## src/rtl/cpu_ctrl_pkg.sv

```systemverilog
// Shared types and constants for the CPU run controller.
// Holds the state and halt-cause encodings that appear on the debug outputs.
package cpu_ctrl_pkg;

    typedef enum logic [2:0] {
        ST_IDLE   = 3'd0,
        ST_CPURST = 3'd1,
        ST_RUN    = 3'd2,
        ST_STEP   = 3'd3,
        ST_HALTED = 3'd4
    } run_state_e;

    typedef enum logic [2:0] {
        CAUSE_NONE      = 3'd0,
        CAUSE_HALT_INSN = 3'd1,
        CAUSE_BREAK     = 3'd2,
        CAUSE_EXT       = 3'd3,
        CAUSE_LIMIT     = 3'd4,
        CAUSE_STEP      = 3'd5
    } halt_cause_e;

    localparam logic [3:0] HALT_OPCODE = 4'hF;
    localparam int         RST_HOLD    = 2;

    function automatic logic is_halt_insn(input logic [15:0] insn);
        return insn[15:12] == HALT_OPCODE;
    endfunction

endpackage

```

## src/rtl/retire_counter.sv

```systemverilog
// 16-bit retired-instruction counter: synchronous clear, enable, saturates at all-ones.
module retire_counter
(
    input  logic        clk,
    input  logic        resetn,
    input  logic        clr,
    input  logic        en,
    output logic [15:0] count
);

    logic [15:0] count_q;
    logic [15:0] count_d;

    always_comb begin
        count_d = count_q;
        if (clr) begin
            count_d = 16'd0;
        end else if (en && (count_q != 16'hFFFF)) begin
            count_d = count_q + 16'd1;
        end
    end

    always_ff @(posedge clk) begin
        if (!resetn) begin
            count_q <= 16'd0;
        end else begin
            count_q <= count_d;
        end
    end

    assign count = count_q;

endmodule

```

## src/rtl/cpu_run_ctrl.sv

```systemverilog
// Run/halt/step controller gating a single-cycle CPU datapath.
// cpu_en is combinational from state and the current pc/instruction so a stopping instruction never retires.
module cpu_run_ctrl
    import cpu_ctrl_pkg::*;
(
    input  logic        clk,
    input  logic        resetn,
    input  logic        start,
    input  logic        resume,
    input  logic        step,
    input  logic        halt_req,
    input  logic        bp_en,
    input  logic [9:0]  bp_addr,
    input  logic [15:0] cycle_limit,
    input  logic [9:0]  pc,
    input  logic [15:0] instruction,
    output logic        cpu_en,
    output logic        cpu_resetn,
    output logic [2:0]  state,
    output logic [2:0]  halt_cause,
    output logic [15:0] retired
);

    localparam logic [1:0] RST_LAST = 2'(RST_HOLD - 1);

    run_state_e  state_q, state_d;
    halt_cause_e cause_q, cause_d;
    logic        bp_skip_q, bp_skip_d;
    logic [1:0]  rst_cnt_q, rst_cnt_d;
    logic        cnt_clr;

    logic        stop_insn, stop_brk, stop_ext, stop_lim, stop_any;
    halt_cause_e stop_cause;

    // bp_skip masks the breakpoint and the external request for the first
    // instruction after leaving HALTED, so execution can move past either.
    always_comb begin
        stop_insn = is_halt_insn(instruction);
        stop_brk  = bp_en && (pc == bp_addr) && !bp_skip_q;
        stop_ext  = halt_req && !bp_skip_q;
        stop_lim  = (cycle_limit != 16'd0) && (retired == cycle_limit);
        stop_any  = stop_insn || stop_brk || stop_ext || stop_lim;

        stop_cause = CAUSE_NONE;
        if (stop_insn) begin
            stop_cause = CAUSE_HALT_INSN;
        end else if (stop_brk) begin
            stop_cause = CAUSE_BREAK;
        end else if (stop_ext) begin
            stop_cause = CAUSE_EXT;
        end else if (stop_lim) begin
            stop_cause = CAUSE_LIMIT;
        end
    end

    always_comb begin
        state_d    = state_q;
        cause_d    = cause_q;
        bp_skip_d  = bp_skip_q;
        rst_cnt_d  = rst_cnt_q;
        cpu_en     = 1'b0;
        cpu_resetn = 1'b1;
        cnt_clr    = 1'b0;

        case (state_q)
            ST_IDLE: begin
                cpu_resetn = 1'b0;
                if (start) begin
                    state_d   = ST_CPURST;
                    rst_cnt_d = 2'd0;
                    cause_d   = CAUSE_NONE;
                end
            end

            ST_CPURST: begin
                cpu_resetn = 1'b0;
                cnt_clr    = 1'b1;
                bp_skip_d  = 1'b0;
                if (rst_cnt_q == RST_LAST) begin
                    state_d   = ST_RUN;
                    rst_cnt_d = 2'd0;
                end else begin
                    rst_cnt_d = rst_cnt_q + 2'd1;
                end
            end

            ST_RUN: begin
                if (stop_any) begin
                    state_d = ST_HALTED;
                    cause_d = stop_cause;
                end else begin
                    cpu_en    = 1'b1;
                    bp_skip_d = 1'b0;
                end
            end

            ST_STEP: begin
                state_d = ST_HALTED;
                if (stop_insn) begin
                    cause_d = CAUSE_HALT_INSN;
                end else begin
                    cpu_en    = 1'b1;
                    bp_skip_d = 1'b0;
                    cause_d   = CAUSE_STEP;
                end
            end

            ST_HALTED: begin
                if (start) begin
                    state_d   = ST_CPURST;
                    rst_cnt_d = 2'd0;
                    cause_d   = CAUSE_NONE;
                end else if ((step || resume) && !stop_insn) begin
                    // A halt instruction keeps the core parked until a fresh start.
                    state_d   = step ? ST_STEP : ST_RUN;
                    bp_skip_d = 1'b1;
                end
            end

            default: begin
                state_d = ST_IDLE;
            end
        endcase
    end

    always_ff @(posedge clk) begin
        if (!resetn) begin
            state_q   <= ST_IDLE;
            cause_q   <= CAUSE_NONE;
            bp_skip_q <= 1'b0;
            rst_cnt_q <= 2'd0;
        end else begin
            state_q   <= state_d;
            cause_q   <= cause_d;
            bp_skip_q <= bp_skip_d;
            rst_cnt_q <= rst_cnt_d;
        end
    end

    retire_counter u_retire_counter (
        .clk    (clk),
        .resetn (resetn),
        .clr    (cnt_clr),
        .en     (cpu_en),
        .count  (retired)
    );

    assign state      = state_q;
    assign halt_cause = cause_q;

endmodule

```

## config.mk

```make
export PLATFORM = asap7
export DESIGN_NAME = cpu_run_ctrl
export DESIGN_NICKNAME = d
export VERILOG_FILES = /design/src/rtl/cpu_ctrl_pkg.sv /design/src/rtl/retire_counter.sv /design/src/rtl/cpu_run_ctrl.sv
export SDC_FILE = /design/constraint.sdc
export NUM_CORES = 1
export LEC_CHECK = 0
export BUFFER_PORTS_ARGS = -buffer_cell BUFx2_ASAP7_75t_R
export CAP_MARGIN = 10
export CORE_ASPECT_RATIO = 1.75
export CORE_MARGIN = 1.5
export CORE_UTILIZATION = 45
export CORNER = BC
export DETAILED_ROUTE_END_ITERATION = 8
export PLACE_DENSITY = 0.76
export SLEW_MARGIN = 20
export SYNTH_ARGS = -nofsm -noshare
export SYNTH_HDL_FRONTEND = slang
export SYNTH_SLANG_ARGS = --single-unit
```

## constraint.sdc

```tcl
# times in ps, capacitances in fF
create_clock -name clk -period 730 [get_ports clk]
set_clock_uncertainty 15 [all_clocks]
set_input_delay 219 -clock clk [delete_from_list [all_inputs] [get_ports clk]]
set_output_delay 219 -clock clk [all_outputs]
set_load 1 [all_outputs]
```

==> reports/qor.yml, run 1 <==
ctsHoldBuffers: 0
grt_max_degree: 17
placed_cells: 340
viasPerCell: 5.80
start_util_pct: 46.3
power.total_uw: 155
min_period_ps: 619
worstSetupPathType: "in2out"
instances_no_fill: 344
run_status: "finished, final reports clean"
crit_path_end_kind: "output pin"
seq_area_frac_synth_pct: 28.9
vias: 1995
fmaxAchievable_mhz: 1620
required_ps: 496
reg2reg_slack_ps: 445
setup_viol: 0
cts_tree: "done"
rsz0062_at_grt: "false"
dpl.hpwl_um: 501
final_max_slew_viol_count: 0
r2r-end: "u_retire_counter.count[13]$_SDFFE_PP0P_"
drive_above_1_share_pct: 48.9
clkSlewWorstSetupHoldPaths_ps: 33
endpoint: "cpu_en"
area_delta_synth_final_pct: 28.7
grt_pass1_vias: 2073
max_cap_viol_count: 0
drtPass1Iterations: 2
num_antenna_cells: 0
fin_crit_sh_pct: 84.8
die_h_um: 12.9
ant_nets: 0
syn-cell-area_um2: 25.3
power_density_mw_per_mm2: 4760
tns_ps: 0
cts_setup_buffers: 0
die_x_um: 8.66
synthCells: 202
grtUsageTotal_pct: 6.32
timing.rr.start: "u_retire_counter.count[1]$_SDFFE_PP0P_"
numCtsBuffers: 3
place.gp.congestion: 0.534
synth.avg_cell_area_um2: 0.125
grt_overflow: 0
min_path_cells: 2
leakagePower_nw: 20.8
ys_warn_count: 1
ys_ff_latch: 25
worstHoldStart: "rst_cnt_q[1]$_SDFFE_PN0P_"
clk_latency_ps: 38
root_buffer: "BUFx2"
min_path_type: "reg2reg"
drtIter0Drc: 42
drc: 0
post-route-util_pct: 59.6
reg2regPathDepth: 7
grt_pass1_wl_um: 940
worstSetupStartpointType: "primary input"
postCtsResizedCells: 0
maxSlewHeadroom_pct: 72.8
core_um2: 54.6
wirelength_um: 583
pin_count: 83
htree_levels: 1
timing_hold_violations_final: 0
place.port_buffers: 70
cp.arrival_ps: 385
worstMarginPinSlew_ps: 87.0
cts_num_sinks: 25
nets: 332
routedWlPerCell_um: 1.69
row_count: 36
cts_max_path_buffers: 2
max-vdd-ir-drop_mv: 2.42
worstSetupStartpoint: "cycle_limit[14]"
critPathMaxFanout: 7
synth_fp_nets: 261
dieArea_um2: 112
ys_types: 31
## worst max-delay path, stage by stage
cell	delay [ps]
BUFx2	12
OR4x1	26
OR5x1	32
OA211x2	23
AO21x2	25
AO21x1	24
INVx1	8
BUFx2	14
## worst min path at each step
stage	slack, ps	endpoint
finish	29	rst_cnt_q[1]$_SDFFE_PN0P_
global route	31	rst_cnt_q[1]$_SDFFE_PN0P_
CTS	29	rst_cnt_q[1]$_SDFFE_PN0P_
detailed placement	28	halt_cause[2]$_SDFFE_PN0P_
global placement	27	rst_cnt_q[1]$_SDFFE_PN0P_
floorplan	26	rst_cnt_q[1]$_SDFFE_PN0P_
## cell type report
type                    count  area, um^2
flip-flops and latches     25        7.29
multi-input cells         142        16.2
clock buffers               4       0.452
well taps                  72        2.10
repair buffers             70        5.10
fillers                   318        22.1
inverters                  31        1.36
## layer usage
metal  wire length [um]  track usage, %
M2                  196            11.7
M3                  299            13.9
M4                   65            2.87
M5                   22            2.03
M6                    0               0
M7                    0               0
## stage by stage
| stage | hold slack [ps] | area [um^2] | worst slack, ps |
|---|---|---|---|
| floorplan | 25.6 | 25.3 | 144 |
| global placement | 26.7 | 32.1 | 110 |
| detailed placement | 27.7 | 32.1 | 111 |
| CTS | 29.3 | 32.5 | 110 |
| global route | 31.0 | 32.5 | 106 |
| finish | 29.0 | 32.5 | 111 |
## cells in the mapped netlist (all sizes together)
cell type / instances / share of area [%]
AOI211: 3 / 2.1
OR5: 4 / 1.8
NAND2: 12 / 4.4
INV: 31 / 5.4
OR3: 16 / 5.6
AO211: 1 / 0.92
AND5: 2 / 0.92
AND2: 7 / 2.7
DFFHQN: 25 / 29
OA21: 2 / 0.81
AND4: 7 / 2.8
BUF: 4 / 1.6
AO32: 3 / 1.4
OR2: 5 / 1.7
OA211: 8 / 3.7
XOR2: 16 / 10
AOI221: 1 / 0.81
AND3: 11 / 4.1
AO21: 12 / 4.2
XNOR2: 13 / 8.3
OAI21: 8 / 3.7
OR4: 4 / 1.6
NOR2: 7 / 2.4
## cell families after synthesis
kind of cell / count (synthesis) / share of synthesized area, %
AO/OA/AOI/OAI: 38 / 17.6
XOR/XNOR: 29 / 18.5
buffers and inverters: 35 / 6.98
flip-flops: 25 / 28.9
AND/OR/NAND/NOR: 75 / 28.1
## placed cells by master, fill, tap and decap left out, types with 2 or more instances in the layout
master and instances:
OR3x1 15, DFFHQNx1 25, AND3x1 6, XNOR2x2 12
OR4x1 4, OA211x2 8, OR2x2 5, AOI211x1 3
OAI21x1 8, AND4x1 7, NOR2x1 7, AO21x1 11
BUFx2 73, XOR2x2 16, OR5x1 4, OA21x2 2
AND3x2 5, AND2x2 6, NAND2x1 11, INVx1 31
AND5x1 2, AO32x1 3
## power by group
| part | switching (mW) | internal [mW] |
|---|---|---|
| sequential | 0.00588 | 0.0583 |
| clock | 0.0166 | 0.0150 |
| combinational | 0.0290 | 0.0302 |
| total | 0.0514 | 0.103 |
## sequential cells by signal (all words and copies together), names as in the netlist
name and count:
halt_cause 3, bp_skip_q 1, state 3, u_retire_counter.count 16, rst_cnt_q 2
Power figures use the tool's default switching activity.
==> run 2: changes to the inputs <==
PLACE_DENSITY = 0.78   (was 0.76)
clock period = 510 ps   (was 730 ps; I/O delays follow)
==> run 2 against run 1 <==
Net effect:
- non-clock buffer count is the same
- setup slack got worse by 89 ps
- utilization did not move
- sequential power rose by 43%
- hold slack about the same
- final cell count unchanged
- combinational power is 43% higher
==> reports/qor.yml, run 2 (synthesized netlist as in run 1, its figures left out) <==
pin_count: 83
fmaxAchievable_mhz: 2050
worstSetupPathType: "in2out"
top_usage_layer: "M3"
fill_cells: 320
min_path_type: "reg2reg"
num_antenna_cells: 0
rsz0062_at_grt: "false"
row_count: 36
slowest_delay_ps: 33
start_util_pct: 46.3
grtUsageTotal_pct: 6.28
gr-usage-m4_pct: 1.97
crit_slowest_cell: "OR5x1"
root_buffer: "BUFx2"
leakagePower_nw: 20.8
maxSlewHeadroom_pct: 72.8
grt_max_degree: 17
setup_viol: 0
cp_common_cell: "BUFx2"
wirelength_um: 580
placed_cells: 340
dr_wl_m3_um: 298
layout_common_cells: "73 x BUFx2, 31 x INVx1, 25 x DFFHQNx1"
ant_nets: 0
routedWlPerCell_um: 1.69
drive_above_1_share_pct: 48.9
wl_m2_um: 203
max-vdd-ir-drop_mv: 3.38
drc: 0
min_to: "rst_cnt_q[1]$_SDFFE_PN0P_"
cts_num_sinks: 25
min_period_ps: 488
wl_m4_um: 55
worstSetupStartpointType: "primary input"
viasPerCell: 5.78
nets: 332
required_ps: 342
area_delta_synth_final_pct: 28.7
reg2regPathDepth: 7
clkSlewWorstSetupHoldPaths_ps: 35
run_status: "finished, final reports clean"
min_path_cells: 2
ctsHoldBuffers: 0
max_cap_viol_count: 0
numCtsBuffers: 3
grt_pass1_vias: 2059
vias: 1990
drtIter0Drc: 49
cts_tree: "done"
reg2reg_slack_ps: 222
post-route-util_pct: 59.6
timing_hold_violations_final: 0
place.gp.congestion: 0.543
cts_max_path_buffers: 2
grt_overflow: 0
grt_use_m2_pct: 12.1
fin_crit_sh_pct: 95.7
timing.rr.start: "u_retire_counter.count[1]$_SDFFE_PP0P_"
core_um2: 54.6
die_h_um: 12.9
tns_ps: 0
htree_levels: 1
instances_no_fill: 344
cp.arrival_ps: 320
dieArea_um2: 112
dpl.hpwl_um: 498
clk_latency_ps: 39
place.port_buffers: 70
postCtsResizedCells: 0
drtPass1Iterations: 2
crit_path_end_kind: "output pin"
cts_setup_buffers: 0
largest_reg_flops: 16
final_common_cell: "BUFx2"
critPathMaxFanout: 7
worstHoldStart: "rst_cnt_q[1]$_SDFFE_PN0P_"
grt_pass1_wl_um: 943
path_cells: "BUFx2 > OR4x1 > OR5x1 > OA211x2 > AO21x2 > AO21x1 > INVx1 > BUFx2"
final_max_slew_viol_count: 0
r2r-end: "u_retire_counter.count[13]$_SDFFE_PP0P_"
grt_use_m3_pct: 14.2
power_density_mw_per_mm2: 6820
die_x_um: 8.66
worstMarginPinSlew_ps: 87.0
==> run 2: cell counts in the layout (fill, tap and decap cells not counted) <==
No cell type changed its count.
==> run 2: worst max-delay path: cells and delay by family <==
kind,cells,cell delay (ps)
AND/OR/NAND/NOR,2,59
AO/OA/AOI/OAI,3,72
buffers and inverters,3,35
==> run 2: power by group <==
part	switching, mW	leakage, nW	internal [mW]
sequential	0.00837	4.11	0.0834
clock	0.0239	0.359	0.0215
combinational	0.0412	16.3	0.0432
==> run 2: cell type report <==
class	instances	area, um^2	area share [%]
inverter	31	1.36	4.17
timing repair buffer	70	5.10	15.7
tap	72	2.10	6.46
clock buffer	4	0.452	1.39
sequential	25	7.29	22.4
multi-input combinational	142	16.2	49.9
==> run 2: worst max path at each step <==
stage | startpoint | endpoint | slack [ps] | cells after the start
finish | cycle_limit[14] | cpu_en | 22 | 8
CTS | cycle_limit[14] | cpu_en | 22 | 8
global placement | cycle_limit[14] | cpu_en | 22 | 8
floorplan | cycle_limit[14] | cpu_en | 56 | 6
detailed placement | cycle_limit[14] | cpu_en | 22 | 8
global route | cycle_limit[14] | cpu_en | 18 | 8
==> run 2: per-layer routing <==
metal  part of all wire [%]  vias to the layer above
M2                       35                     1032
M7                        0                        -
M6                        0                        0
M4                      9.5                       24
M5                      4.0                        0
M1                        -                      833
M3                       51                      101
==> run 2: stage by stage <==
stage	hold WS [ps]	worst slack [ps]	power (mW)	area, um^2
floorplan	25.6	56.4	0.160	25.3
global placement	27.1	22.2	0.179	32.1
detailed placement	27.9	22.0	0.179	32.1
CTS	29.2	21.5	0.222	32.5
global route	31.4	17.6	0.228	32.5
finish	29.0	21.8	0.222	32.5
==> run 3: changes to the inputs <==
PLACE_DENSITY = 0.76   (was 0.78)
==> run 3 against run 2 <==
Net effect:
- register-to-register slack about the same
- critical endpoint unchanged
- sequential power about the same
- combinational power increased by 0.5%
- clock-buffer cell count stayed put
- clock power increased by 31%
- critical path type unchanged
==> reports/qor.yml, run 3 (synthesized netlist as in run 1, its figures left out) <==
run_status: "finished, final reports clean"
p_sw_uw: 75.3
grt_pass1_wl_um: 951
grtUsageTotal_pct: 6.45
wirelength_um: 584
start_util_pct: 46.3
fin_ws_ps: 22.8
clk_latency_ps: 40
cts_max_path_buffers: 2
min_period_ps: 487
min_path_type: "reg2reg"
num_antenna_cells: 0
cp_num_buf_inv: 3
maxSlewHeadroom_pct: 72.2
pre_cts_ws_ps: 22.3
fin_crit_sh_pct: 95.5
grt_overflow: 0
max_cap_viol_count: 0
cp.arrival_ps: 319
required_ps: 342
setup_viol: 0
leakagePower_nw: 21.0
worstSetupPathType: "in2out"
fill_cells: 321
worstSetupStartpointType: "primary input"
cp_common_cell: "BUFx2"
viasPerCell: 5.84
max-vdd-ir-drop_mv: 5.79
dieArea_um2: 112
nets: 332
stdcell_area_um2: 32.7
final_max_slew_viol_count: 0
tns_ps: 0
cts_tree: "done"
rsz0062_at_grt: "false"
drc: 0
p_comb_share_pct: 35.9
place.port_buffers: 70
drtIter0Drc: 33
largest_reg_flops: 16
numCtsBuffers: 3
timing_hold_violations_final: 0
final_common_cell: "BUFx2"
worstMarginPinSlew_ps: 89.0
fmaxAchievable_mhz: 2050
die_x_um: 8.66
slowest_delay_ps: 33
internal_power_uw: 161
die_h_um: 12.9
area_delta_synth_final_pct: 29.5
place.gp.congestion: 0.542
routedWlPerCell_um: 1.70
drtPass1Iterations: 2
vias: 2008
power_density_mw_per_mm2: 7220
htree_levels: 1
crit_slowest_cell: "OR5x1"
crit_path_end_kind: "output pin"
core_um2: 54.6
clockPowerShare_pct: 25.2
clkSlewWorstSetupHoldPaths_ps: 36
ctsHoldBuffers: 0
grt_pass1_vias: 2069
root_buffer: "BUFx2"
netSwitchingFraction_pct: 31.9
drive_above_1_share_pct: 48.9
layout_common_cells: "73 x BUFx2, 31 x INVx1, 25 x DFFHQNx1"
post-route-util_pct: 59.9
dpl.hpwl_um: 499
grt_max_degree: 17
critPathMaxFanout: 7
cts_num_sinks: 25
power_frac_seq_pct: 38.9
row_count: 36
cp_top_family: "compound AO/OA/AOI/OAI gates"
ant_nets: 0
postCtsResizedCells: 0
pin_count: 83
place_area_um2: 32.1
path_cells: "BUFx2 > OR4x1 > OR5x1 > OA211x2 > AO21x2 > AO21x1 > INVx1 > BUFx2"
cts_setup_buffers: 0
## run 3: cell types whose count changed in the layout (fill, tap and decap cells not counted)
cell,before,now
BUFx12,1,0
BUFx24,0,1
## run 3: cell type report
type / count / area, um^2 / area share (%)
multi-input combinational: 142 / 16.2 / 49.6
sequential: 25 / 7.29 / 22.3
timing repair buffer: 70 / 5.10 / 15.6
tap: 72 / 2.10 / 6.42
inverter: 31 / 1.36 / 4.14
clock buffer: 4 / 0.656 / 2.01
## run 3: worst paths after layout
| kind | from | endpoint | slack (ps) | cells past startpoint |
|---|---|---|---|---|
| max reg2reg | u_retire_counter.count[1]$_SDFFE_PP0P_ | u_retire_counter.count[13]$_SDFFE_PP0P_ | 223 | 7 |
| min | rst_cnt_q[1]$_SDFFE_PN0P_ | rst_cnt_q[1]$_SDFFE_PN0P_ | 29 | 2 |
| min reg2reg | rst_cnt_q[1]$_SDFFE_PN0P_ | rst_cnt_q[1]$_SDFFE_PN0P_ | 29 | 2 |
| max | cycle_limit[14] | cpu_en | 23 | 8 |
## run 3: through the flow
stage / power [mW] / hold slack [ps] / instances
floorplan: 0.160 / 25.6 / 202
global placement: 0.179 / 26.6 / 340
detailed placement: 0.180 / 27.2 / 340
CTS: 0.237 / 29.4 / 344
global route: 0.244 / 32.5 / 344
finish: 0.236 / 29.0 / 344
## run 3: power groups by stage
| stage | Clock (mW) | Combinational, mW | Sequential [mW] |
|---|---|---|---|
| 5_1_grt | 0.0618 | 0.0892 | 0.0926 |
| 3_5_place_dp | 0 | 0.0850 | 0.0949 |
| 4_1_cts | 0.0597 | 0.0853 | 0.0920 |
| 6_report | 0.0595 | 0.0848 | 0.0919 |
| 3_3_place_gp | 0 | 0.0844 | 0.0949 |
| 2_1_floorplan | 0 | 0.0685 | 0.0915 |
## run 3: per-layer routing
metal | part of all wire [%] | vias to the layer above | wire (um) | global-route usage (%)
M7 | 0 | - | 0 | 0
M2 | 34 | 1046 | 201 | 11.9
M1 | - | 833 | - | -
M4 | 10 | 23 | 61 | 2.47
M6 | 0 | 0 | 0 | 0
M5 | 3.9 | 0 | 23 | 2.42
M3 | 51 | 106 | 298 | 14.3
## run 3: worst register-to-register path: cells and delay by family, from the launching register on
family           cells  stage delay (ps)
AO/OA/AOI/OAI        1               39
flip-flops           1               58
AND/OR/NAND/NOR      6              166
